==> src/rtl/exmem_skid_reg.sv <==
// EX/MEM pipeline register with valid/ready handshake, one-entry skid buffer,
// synchronous flush and a saturating stall counter. Bubbles always carry ctrl=0.
module exmem_skid_reg #(
    parameter int CTRL_W = 7,
    parameter int DATA_W = 102,
    parameter int CNT_W  = 16
) (
    input  logic              clk,
    input  logic              rst,
    input  logic              flush,
    input  logic              in_valid,
    output logic              in_ready,
    input  logic [CTRL_W-1:0] in_ctrl,
    input  logic [DATA_W-1:0] in_data,
    output logic              out_valid,
    input  logic              out_ready,
    output logic [CTRL_W-1:0] out_ctrl,
    output logic [DATA_W-1:0] out_data,
    output logic [1:0]        occupancy,
    output logic [CNT_W-1:0]  stall_cnt
);

    // Handshake: a beat moves on any edge where valid and ready are both high;
    // ready never depends on the opposite side's ready in the same cycle.
    // State encoding doubles as the entry count.
    typedef enum logic [1:0] {
        S_EMPTY = 2'd0,
        S_ONE   = 2'd1,
        S_TWO   = 2'd2
    } state_t;

    state_t              r_state;
    logic [CTRL_W-1:0]   r_main_ctrl;
    logic [DATA_W-1:0]   r_main_data;
    logic [CTRL_W-1:0]   r_skid_ctrl;
    logic [DATA_W-1:0]   r_skid_data;
    logic [CNT_W-1:0]    r_stall_cnt;

    logic                w_in_fire;
    logic                w_out_fire;
    logic                w_stalled;

    assign in_ready   = (r_state != S_TWO) && !rst;
    assign out_valid  = (r_state != S_EMPTY);
    assign out_ctrl   = r_main_ctrl;
    assign out_data   = r_main_data;
    assign occupancy  = r_state;
    assign stall_cnt  = r_stall_cnt;

    assign w_in_fire  = in_valid && in_ready;
    assign w_out_fire = out_valid && out_ready;
    assign w_stalled  = out_valid && !out_ready;

    always_ff @(posedge clk) begin
        if (rst) begin
            r_state     <= S_EMPTY;
            r_main_ctrl <= '0;
            r_main_data <= '0;
            r_skid_ctrl <= '0;
            r_skid_data <= '0;
            r_stall_cnt <= '0;
        end else begin
            // Counter ignores flush so stall statistics survive squashes.
            if (w_stalled && (r_stall_cnt != {CNT_W{1'b1}})) begin
                r_stall_cnt <= r_stall_cnt + 1'b1;
            end

            if (flush) begin
                r_state     <= S_EMPTY;
                r_main_ctrl <= '0;
                r_skid_ctrl <= '0;
            end else begin
                case (r_state)
                    S_EMPTY: begin
                        if (w_in_fire) begin
                            r_main_ctrl <= in_ctrl;
                            r_main_data <= in_data;
                            r_state     <= S_ONE;
                        end
                    end
                    S_ONE: begin
                        if (w_in_fire && w_out_fire) begin
                            r_main_ctrl <= in_ctrl;
                            r_main_data <= in_data;
                        end else if (w_in_fire) begin
                            r_skid_ctrl <= in_ctrl;
                            r_skid_data <= in_data;
                            r_state     <= S_TWO;
                        end else if (w_out_fire) begin
                            r_main_ctrl <= '0;
                            r_state     <= S_EMPTY;
                        end
                    end
                    S_TWO: begin
                        if (out_ready) begin
                            r_main_ctrl <= r_skid_ctrl;
                            r_main_data <= r_skid_data;
                            r_skid_ctrl <= '0;
                            r_state     <= S_ONE;
                        end
                    end
                    default: begin
                        r_state     <= S_EMPTY;
                        r_main_ctrl <= '0;
                        r_skid_ctrl <= '0;
                    end
                endcase
            end
        end
    end

endmodule

==> config.mk <==
export PLATFORM = asap7
export DESIGN_NAME = exmem_skid_reg
export DESIGN_NICKNAME = d
export VERILOG_FILES = /design/src/rtl/exmem_skid_reg.sv
export SDC_FILE = /design/constraint.sdc
export NUM_CORES = 1
export LEC_CHECK = 0
export BUFFER_PORTS_ARGS = -buffer_cell BUFx2_ASAP7_75t_R
export CORE_MARGIN = 2
export CORE_UTILIZATION = 25
export CORNER = TC
export DETAILED_ROUTE_END_ITERATION = 6
export SETUP_SLACK_MARGIN = 20.0
export SLEW_MARGIN = 40
export SYNTH_ARGS = -nofsm -noshare
export SYNTH_HDL_FRONTEND = slang
export SYNTH_SLANG_ARGS = --single-unit
==> constraint.sdc <==
# times in ps, capacitances in fF
create_clock -name clk -period 282 [get_ports clk]
set_input_delay 28.2 -clock clk [delete_from_list [all_inputs] [get_ports clk]]
set_output_delay 28.2 -clock clk [all_outputs]
set_load 3 [all_outputs]
==> results.txt, run 1 <==
- The final hold violation count was 0.
- Worst reg-to-reg path cell count: 8
- Setup-failing EPs final: 47
- Crit path time final: 287 ps
* Slew Limit Fails: 0
* Fraction of final layout cells sized beyond drive strength 1: 53.2%
* Leakage: ~210 nW
- The critical path is of the reg -> reg type.
- Origin of the critical flop-to-flop path: occupancy[0]
* Number of synthesized register bits: 236
* Area Overhead vs Synth: 35.4%
- Routed length on M3: between 2000 and 2500 um
- Std-Cell Rows: 91
- The library cell used most frequently in the layout, excluding fill and tap cells, is BUFx2_ASAP7_75t_R.
- TritonCTS clock tree: built
- Among all flip-flop cells after synthesis, the most frequent one is DFFHQNx1_ASAP7_75t_R.
- The worst-case IR drop observed on VDD is 0.00420 V.
* Largest net degree at the start of global routing: 63
- CTS Buffer Depth: 3
* Part of the Yosys area used for sequential elements: 44.5%
- Before antenna repair, the detailed router went through 3 iterations.
- IO Port Bufs: between 200 and 250
- Wire length of the first global-routing pass: 6590 um
- Setup repair after global routing missed its margin: true
- Routed vias: approximately 12k
- For the worst setup path, the data required time is approximately 350 ps.
* Proportion of synthesized flip-flops having asynchronous set or reset: 0%
- Wire length per cell: 2.54 um
- The net count of the finished layout is ~1.7k.
- Clock tree synthesis inserted a total of 15 buffers.
- Final worst path period share: 102%
* Boundary Pins: 243
* Crit path max fanout: 6
* Kind of end point of the critical path: register
- Final worst hold slack: 5.47 ps
- Setup skew after layout: just over 7 ps
- After detailed routing, the M4 layer carries ~480 um of wire.
- Syn. warnings: 1
- The via count of the first global-routing pass came to 11.6k.
- Terminus of the critical flop-to-flop path: out_data[63]
- A synthesized cell averages 0.140 um^2.
- In this run the vertical extent of the chip is around 29 um.
* Psw: about 0.53 mW
* Netlist area before placement: 155 um^2
* Post-Syn Instances: 1106
* Portion of total power attributed to the clock network: 37.1%
* Clock slew at reported path FFs: between 15 and 20 ps
* Final HPWL DP: between 2000 and 3000 um
* Sum of routed wire segments on M2: 1760 um
- The die covers ~830 um^2.
* Maximum clock frequency: 3480 MHz
- Total gr overflow: 0
- Library cell occupying the most area in the post-synthesis netlist: DFFHQNx1_ASAP7_75t_R
- Setup ws final: -5.16 ps
- The critical path ends at out_data[63].
- The most critical setup path has its startpoint at occupancy[0].
- Biggest area contributors in the synthesized netlist: DFFHQNx1_ASAP7_75t_R, OA211x2_ASAP7_75t_R, NAND2x1_ASAP7_75t_R
- For this run, design rule violations remaining after detail routing come to 0.
* Final ANT Viol Nets: 0
- The setup check on the worst reg-to-reg path leaves a slack of -5 ps.
- In the routed layout, each cell is associated on average with a via count of 6.88.
- Int Pwr: between 1.5 and 2 mW
- 0 antenna diodes ended up in the layout.
* Power density over the cells: 10300 mW/mm^2
* Synth top area share: 44.5%
- Commonest cells after routing, fill and taps aside: BUFx2_ASAP7_75t_R, DFFHQNx1_ASAP7_75t_R, OA211x2_ASAP7_75t_R
* Clock network latency to the later pin of the worst-skew pair: 83 ps
* Placer Congestion: between 0.5 and 0.6
* Crit start category: register
- Clock tree synthesis found a total of around 240 sinks.
* Max Cap Viol: 0
- For the worst setup path, the data arrival time is 352 ps.
- CTS placed an instance of BUFx8_ASAP7_75t_R at the clock tree root.
- The checks that failed: negative setup slack.
- H-tree levels: 1
- Wirelength, routed: 4540 um
- Result of the run: complete, but fails checks
- For this block, the initial DRC count from the detailed router was 275.
* Cell variety after synth: 32
* Sw Share: 24.8%
- Syn nets: 1220
- Starting utilization of the core area: 25.4%
- The worst hold path belongs to the class in -> reg.
- FILL cells: 2705
- Per report_power, the combinational group accounts for 13.9% of the total.
- For the final routed database, the setup TNS stands at -90.5 ps.
- Global routing consumed, over all layers together, 6.10% of the routing resources.
- The floorplan step defined a core boundary enclosing 609 um^2.
- Sequential cells account for 49.0% of the total power.
- At the pin with the least slew margin, the transition time is 162 ps.
- Max transition margin: 49.5%
- From left edge to right edge, the die measures 28.9 um.
==> registers in the layout, summed over array words and instances (netlist names) <==
signal	cells
out_data	102
r_skid_data	102
stall_cnt	16
out_ctrl	7
r_skid_ctrl	7
occupancy	2
==> critical path, cell delays in order (launching register included) <==
cell	delay (ps)
DFFHQNx1_ASAP7_75t_R	54
BUFx3_ASAP7_75t_R	26
OR2x2_ASAP7_75t_R	23
AND4x1_ASAP7_75t_R	18
OA21x2_ASAP7_75t_R	39
BUFx6f_ASAP7_75t_R	31
BUFx12f_ASAP7_75t_R	20
OA211x2_ASAP7_75t_R	36
AOI211x1_ASAP7_75t_R	15
==> metal layers <==
metal / track usage (%) / part of all wire, % / vias up
M3: 12.3 / 47 / 705
M2: 13.9 / 39 / 6643
M5: 1.19 / 3.7 / 0
M6: 0 / 0 / 0
M4: 2.16 / 10 / 146
M1: - / - / 4792
M7: 0 / 0 / -
==> layout make-up <==
type / count / area (um^2) / share of cell area [%]
Multi-Input combinational cell: 636 / 72.3 / 34.5
Clock buffer: 22 / 5.69 / 2.71
Clock inverter: 3 / 0.350 / 0.167
Timing Repair Buffer: 570 / 50.9 / 24.3
Tap cell: 182 / 5.31 / 2.53
Inverter: 138 / 6.08 / 2.90
Sequential cell: 236 / 68.8 / 32.9
==> what timing repair did <==
action,CTS,global route
endpoints found under the hold margin,212,2
cloned,12,12
endpoints found under the setup margin,204,221
pin swaps,6,23
hold buffers,217,2
gates resized for setup,61,31
setup buffers,9,6
==> cells in the mapped netlist (3+ instances only) <==
| cell type | number |
|---|---|
| OAI21x1_ASAP7_75t_R | 4 |
| AO32x1_ASAP7_75t_R | 7 |
| BUFx3_ASAP7_75t_R | 20 |
| BUFx2_ASAP7_75t_R | 69 |
| OR4x1_ASAP7_75t_R | 4 |
| NOR2x1_ASAP7_75t_R | 13 |
| AND2x2_ASAP7_75t_R | 18 |
| OR3x1_ASAP7_75t_R | 15 |
| AOI211x1_ASAP7_75t_R | 103 |
| NAND2x1_ASAP7_75t_R | 209 |
| OA211x2_ASAP7_75t_R | 212 |
| INVx1_ASAP7_75t_R | 137 |
| XNOR2x2_ASAP7_75t_R | 3 |
| OA21x2_ASAP7_75t_R | 13 |
| AO21x1_ASAP7_75t_R | 7 |
| BUFx4f_ASAP7_75t_R | 6 |
| DFFHQNx1_ASAP7_75t_R | 236 |
| OR2x2_ASAP7_75t_R | 4 |
| AND3x1_ASAP7_75t_R | 10 |
==> cell families after synthesis <==
family / after synthesis / synth area share (%)
XOR/XNOR: 5 / 0.537
AND/OR/NAND/NOR: 281 / 16.1
AO/OA/AOI/OAI: 350 / 30.0
buffers and inverters: 234 / 8.84
flip-flops: 236 / 44.5
==> metrics by stage <==
stage	area (um^2)	worst slack [ps]	std cells	util, %	power (mW)
after detailed placement	178	-6.37	1502	29.3	1.32
after CTS	205	-6.47	1765	33.7	2.16
final	209	-5.16	1787	34.4	2.15
after global routing	209	-16.6	1787	34.4	2.20
after floorplan	155	-3.48	1106	-	1.23
after global placement	178	-5.78	1500	29.2	1.32
==> power by group through the flow <==
stage / Combinational (mW) / Sequential, mW / Clock, mW
floorplan: 0.144 / 1.08 / 0
global placement: 0.231 / 1.09 / 0
detailed placement: 0.235 / 1.09 / 0
CTS: 0.295 / 1.05 / 0.809
global route: 0.315 / 1.05 / 0.836
finish: 0.300 / 1.05 / 0.797
==> worst min path at each step <==
stage / startpoint / to / slack, ps / cells past startpoint
finish: in_ctrl[0] / r_skid_ctrl[0] / 5 / 4
CTS: in_ctrl[5] / r_skid_ctrl[5] / 0.2 / 4
floorplan: in_data[100] / r_skid_data[100] / 48 / 1
global placement: out_data[24] / out_data[24] / 58 / 1
global route: in_ctrl[2] / r_skid_ctrl[2] / 0.7 / 4
detailed placement: out_data[49] / out_data[49] / 58 / 1
Power figures use the tool's default switching activity.
==> run 2: changes to the inputs <==
Settings changed: CTS_BUF_LIST set to BUFx4_ASAP7_75t_R BUFx8_ASAP7_75t_R.
==> results.txt, run 2 (same netlist as run 1, synthesis figures left out) <==
* Result of the run: complete, but fails checks
- Failing checks: negative setup slack
* Final worst path period share: 102% (about the same)
- Commonest cells after routing, fill and taps aside: BUFx2_ASAP7_75t_R, DFFHQNx1_ASAP7_75t_R, OA211x2_ASAP7_75t_R
- The via density per instance is 6.86 (-0.23%).
* Register area: 68.8 um^2 (unchanged)
- The number of ports placed on the die boundary came to 243 (unchanged).
- The worst voltage drop across the vdd grid was 0.00286 V (-32%).
- Leaving out fill and tap cells, the most frequent cell in the layout is BUFx2_ASAP7_75t_R.
* Power density over the cells: 10700 mW/mm^2 (+4.4%)
- Cells along the critical path: BUFx3 -> NOR2x1 -> AND4x2 -> NAND2x2 -> BUFx6f -> BUFx6f -> BUFx12f -> NAND2x1 -> OA211x2
- The total length of routed M4 wires came to 477 um (+0.21%).
- Setup skew after layout: 4.75 ps (-2.38 ps)
* Die height: 28.9 um (unchanged)
- Stage delay of the slowest cell on the critical path: 55 ps (about the same)
- The tree is rooted in a BUFx8_ASAP7_75t_R.
- Delay-heaviest family, CP: simple AND/OR/NAND/NOR gates
- The maximum buffer depth of the clock tree is 3 (unchanged).
* Total gr overflow: 0 (unchanged)
* Reg2Reg Setup Slack: -5 ps (about the same)
- The post-detailed-route wirelength per cell is 2.48 um (-2.2%).
- Max Cap Viol: 0 (unchanged)
- Final HPWL DP: 2940 um (unchanged)
- CTS buffer count: 31 (+16)
- The final hold violation count is 0 (unchanged).
* Via count of the first global-routing pass: 11.7k (+1.5%)
* Routed vias: 12.5k (+1.8%)
- Sum of routed wire segments on M2: 1760 um (-0.17%)
- Setup TNS: -68.5 ps (+22.0 ps)
* First-pass iteration count of the detailed router: 4 (+1)
- The final total power came to 2.28 mW (+6.1%).
* Combined global-route utilization of all metal layers: 6.11% (about the same)
- The total length of routed M3 wires came to 2110 um (-1.2%).
- Required time worst endpoint: 354 ps (+8 ps)
- Multi-input logic area: 72.4 um^2 (+0.20%)
* Signal arrival time at the worst endpoint: 360 ps (+7 ps)
- The full die area is 834 um^2 (unchanged).
- The depth of the CTS H-tree was 1 (unchanged).
- Wirelength, routed: 4530 um (-0.18%)
- Kind of end point of the critical path: register
* Final antenna diode count: 0 (unchanged)
- Std-Cell Rows: 91 (unchanged)
- Placeable core area: 609 um^2 (unchanged)
- The worst-case setup margin in the final layout was -5.10 ps (+0.0534 ps).
- The quantity of I/O buffers inserted on ports came to 242 (unchanged).
- Crit start category: register
- Fraction of final layout cells sized beyond drive strength 1: 54.5% (+1.3 points)
- The clock sink count was 236 (unchanged).
* Total Nets Final: 1733 (+1.3%)
- FILL cells: 2732 (+1.0%)
- Max transition margin: 51.4% (+1.9 points)
* Final ANT Viol Nets: 0 (unchanged)
* Crit path time final: 287 ps (-0.0534 ps)
- Leakage: 217 nW (+1.7%)
- Wire length of the first global-routing pass: 6620 um (+0.42%)
* Transition time at the pin with the least slew margin: 156 ps (-6.11 ps)
- The clock insertion delay at the later pin of the skew report was 86 ps (+3 ps).
- The largest fanout of any net on the critical path was 12 (+6).
- Setup repair after global routing missed its margin: true
- Setup-failing EPs final: 50 (+6.4%)
- The highest achievable clock rate was 3480 MHz (about the same).
- The clock transition at the registers of the reported paths came to 15 ps (about the same).
- Die span in x: 28.9 um (unchanged)
* Number of DRC violations after detailed routing: 0 (unchanged)
- Compared with the post-synthesis result, the final layout area differs by 37.6%.
* Drt initial violations: 210 (-24%)
- Path class of the lowest-slack min-delay path: in -> reg
* Slowest cell on the critical path: DFFHQNx1_ASAP7_75t_R
* CP Buf/Inv Count: 4 (+1)
* TritonCTS clock tree: built
- The initial cell density of the core came to 25.4% (unchanged).
- The placer congestion estimate was 0.545 (unchanged).
* Largest net degree at the start of global routing: 63 (unchanged)
- The critical path is of the reg -> reg type.
- Cell repeated most along the worst path: BUFx6f_ASAP7_75t_R
- The number of max-slew violations in the final report is 0 (unchanged).
## run 2: cell count changes in the layout (fill, tap and decap cells not counted), sizes merged
cell | before | now
BUF | 592 | 627
INV | 141 | 143
## run 2: area by class of cell
type	instances	area share (%)
multi-input cells	636	34.0
flip-flops and latches	236	32.3
repair buffers	576	24.3
clock buffers	51	3.78
inverters	138	2.86
well taps	182	2.49
clock inverters	5	0.171
## run 2: metrics by stage
step	util, %	setup slack, ps	cells	instance area [um^2]	hold slack, ps
detailed placement	29.3	-6.37	1502	178	57.8
CTS	34.1	-4.25	1802	208	0.0556
floorplan	-	-3.48	1106	155	47.6
global placement	29.2	-5.78	1500	178	58.0
finish	35.0	-5.10	1824	213	5.89
global route	35.0	-15.2	1824	213	0.563
## run 2: worst register-to-register path, stage delays in order (launching register included)
cell	delay, ps
DFFHQNx1_ASAP7_75t_R	55
BUFx3_ASAP7_75t_R	26
NOR2x1_ASAP7_75t_R	17
AND4x2_ASAP7_75t_R	43
NAND2x2_ASAP7_75t_R	20
BUFx6f_ASAP7_75t_R	26
BUFx6f_ASAP7_75t_R	19
BUFx12f_ASAP7_75t_R	22
NAND2x1_ASAP7_75t_R	18
OA211x2_ASAP7_75t_R	28
## run 2: worst paths after layout
path / startpoint / endpoint / depth (start not counted)
setup reg to reg: occupancy[0] / r_skid_data[25] / 9
hold reg to reg: out_data[98] / out_data[98] / 1
setup / recovery: occupancy[0] / r_skid_data[25] / 9
hold / removal: in_data[44] / out_data[44] / 5
## run 2: timing repair
| item | 4_1_cts | 5_1_grt |
|---|---|---|
| pin swaps | 7 | 27 |
| cloned | 9 | 10 |
| setup endpoints to repair | 199 | 225 |
| hold buffers | 222 | 4 |
| endpoints found under the hold margin | 212 | 16 |
| gates resized for setup | 53 | 46 |
| setup buffers | 13 | 6 |
## run 2: routing by layer
metal / GRT usage, % / part of all wire (%)
M7: 0 / 0
M6: 0 / 0
M5: 1.39 / 4.1
M4: 2.35 / 11
M3: 12.2 / 47
M2: 13.8 / 39
## run 2: where the power goes
group,switching [mW],internal [mW]
Combinational,0.147,0.157
Clock,0.375,0.545
Sequential,0.0193,1.04
Total,0.541,1.74
==> run 3: changes to the inputs <==
--- a/config.mk
+++ b/config.mk
@@ -13,2 +13,3 @@
 export DETAILED_ROUTE_END_ITERATION = 6
+export MAX_ROUTING_LAYER = M5
 export SETUP_SLACK_MARGIN = 20.0
--- a/constraint.sdc
+++ b/constraint.sdc
@@ -4,2 +4,2 @@
 set_output_delay 28.2 -clock clk [all_outputs]
-set_load 3 [all_outputs]
+set_load 5 [all_outputs]
==> results.txt, run 3 (same netlist as run 1, synthesis figures left out) <==
- The run finished, with violations left.
* Failing checks: negative setup slack
- The width of the chip was 28.9 um (unchanged).
* Starting utilization of the core area: 25.4% (unchanged)
* Setup-failing EPs final: 124 (+150%)
- The clock transition at the registers of the reported paths was 17 ps (about the same).
* Most frequent standard cell in the layout excluding fill and tap cells: BUFx2_ASAP7_75t_R
- Setup skew after layout: 5.63 ps (+0.881 ps)
* Slowest cell on the critical path: DFFHQNx1_ASAP7_75t_R
- Walking the worst path, the cells encountered are BUFx3 -> OR2x2 -> AND4x1 -> OA21x2 -> BUFx12f -> BUFx12f -> OA211x2 -> AOI211x1.
- Max Cap Viol: 0 (unchanged)
- Among the stages of the critical path, the cell type that occurs most often is BUFx12f_ASAP7_75t_R.
- The worst voltage drop across the vdd grid was 0.00321 V (+12%).
- Root Driver: BUFx8_ASAP7_75t_R
* Fraction of final layout cells sized beyond drive strength 1: 55.0% (+0.52 points)
- The slack of the worst reg-to-reg path came to -9 ps (-4 ps).
- Kind of end point of the critical path: register
* Commonest cells after routing, fill and taps aside: BUFx2_ASAP7_75t_R, DFFHQNx1_ASAP7_75t_R, OA211x2_ASAP7_75t_R
- The antenna diode count came to 0 (unchanged).
- The endpoint identified for the worst register-to-register timing path is out_data[77].
- Total power draw: 2.27 mW (-0.23%)
- The relative slew slack came to 41.3% (-10 points).
- The leakage power figure is 226 nW (+3.9%).
- Wirelength, routed: 4560 um (+0.77%)
- The placer congestion estimate was 0.582 (+7.0%).
* Total gr overflow: 0 (unchanged)
* Clock network latency to the later pin of the worst-skew pair: 86 ps (about the same)
- M4 Routed Length: 465 um (-2.5%)
- The data required time at the worst endpoint came to 349 ps (-5 ps).
- Crit path max fanout: 8 (-4)
- The largest net degree at the start of global routing is 61 (-3.2%).
- The number of vias in the routed layout is 12.6k (+0.74%).
- Following the worst setup path forward leads to its endpoint at out_data[77].
- Number of DRC violations after detailed routing: 0 (unchanged)
- STA classifies the critical path startpoint as a register.
- Placeable core area: 609 um^2 (unchanged)
- IO Port Bufs: 242 (unchanged)
- Hold-critical path depth: 5 (unchanged)
* Wire length of the first global-routing pass: 6740 um (+1.9%)
* Stage delay of the slowest cell on the critical path: 58 ps (+3 ps)
* Std-Cell Rows: 91 (unchanged)
- TritonCTS built the clock tree.
- The die extent in y came to 28.9 um (unchanged).
* Final HPWL DP: 2900 um (-1.5%)
- Worst reg-to-reg path cell count: 8 (-1)
- The highest achievable clock rate came to 3440 MHz (-1.3%).
* H-tree levels: 1 (unchanged)
* Routed length on M3: 2090 um (-1.0%)
* Final worst path period share: 103% (+1.3 points)
- The most critical setup path has its startpoint at occupancy[0].
- CTS Buffer Depth: 3 (unchanged)
- The number of max-slew violations in the final report is 0 (unchanged).
- The power per standard cell area was 10500 mW/mm^2 (-1.6%).
- The number of buffers added by the clock tree synthesis step came to 30 (-3.2%).
* Total Nets Final: 1753 (+1.2%)
- Final ANT Viol Nets: 0 (unchanged)
* Die area: 834 um^2 (unchanged)
- The via count of the first global-routing pass is 12.1k (+2.9%).
- The via density per instance came to 6.84 (-0.30%).
- Drt initial violations: 319 (+52%)
* Crit path time final: 291 ps (+3.72 ps)
- The routed length on M2 came to 1820 um (+3.4%).
- The global routing usage summed across all routing layers came to 8.15% (+2.0 points).
- The startpoint identified for the worst register-to-register timing path is occupancy[0].
- First-pass iteration count of the detailed router: 4 (unchanged)
- Final hold violation count: 0 (unchanged)
- Wire length per cell: 2.48 um (-0.27%)
- The slew at the pin with the worst max-slew slack is 188 ps (+32.3 ps).
- The tightest min-delay check is of the in -> reg type.
- The number of ports placed on the die boundary is 243 (unchanged).
* Final worst hold slack: 5.44 ps (-0.444 ps)
- Area Overhead vs Synth: 39.6%
- Setup repair after global routing could not meet its margin everywhere.
- The worst-case setup margin in the final layout is -8.82 ps (-3.72 ps).
* Signal arrival time at the worst endpoint: 358 ps (-2 ps)
- Number of sinks driven by the clock tree: 236 (unchanged)
- Critical path type: reg -> reg
run 3: layout make-up:
cell class,instances,area (um^2)
sequential,236,68.8
fill,2676,393
tap,182,5.31
multi-input combinational,636,72.4
timing repair buffer,597,55.3
inverter,138,6.11
clock inverter,7,0.452
clock buffer,47,7.57
run 3: repair_timing:
item / in CTS / in global routing
pin swaps: 4 / 18
endpoints found under the setup margin: 173 / 221
hold buffers: 224 / 2
endpoints found under the hold margin: 212 / 9
setup buffers: 18 / 11
cloned: 19 / 10
gates resized for setup: 88 / 45
run 3: worst max-delay path: cells and delay by family, from the launching register on:
| family | cells | cell delay (ps) |
|---|---|---|
| flops | 1 | 58 |
| simple gates | 2 | 41 |
| buf+inv | 3 | 76 |
| compound gates | 3 | 89 |
run 3: worst min-delay path by stage:
stage	start	endpoint	slack, ps
2_1_floorplan	in_data[100]	r_skid_data[100]	48
3_3_place_gp	out_data[4]	out_data[4]	58
3_5_place_dp	out_data[26]	out_data[26]	58
4_1_cts	in_data[55]	out_data[55]	0.04
5_1_grt	in_data[6]	out_data[6]	0.1
6_report	in_data[59]	out_data[59]	5
run 3: stage by stage:
step | setup WS, ps | utilization, % | setup TNS, ps | area, um^2 | instances
after global routing | -20.0 | 35.5 | -2157 | 216 | 1843
after floorplan | -3.48 | - | -3.48 | 155 | 1106
after CTS | -11.7 | 34.5 | -669 | 210 | 1817
after global placement | 2.35 | 29.2 | 0 | 178 | 1502
final | -8.82 | 35.5 | -394 | 216 | 1843
after detailed placement | 1.09 | 29.2 | 0 | 178 | 1502
run 3: routing by layer:
| metal | GRT usage [%] | share of wire (%) |
|---|---|---|
| M2 | 14.3 | 40 |
| M3 | 12.2 | 46 |
| M4 | 2.41 | 10 |
| M5 | 1.65 | 4.3 |
| M6 | - | 0 |
| M7 | - | 0 |
run 3: power by group:
| group | switching (mW) | leakage [nW] | internal (mW) |
|---|---|---|---|
| registers | 0.0193 | 52.2 | 1.04 |
| logic | 0.168 | 163 | 0.162 |
| clock network | 0.373 | 10.6 | 0.516 |
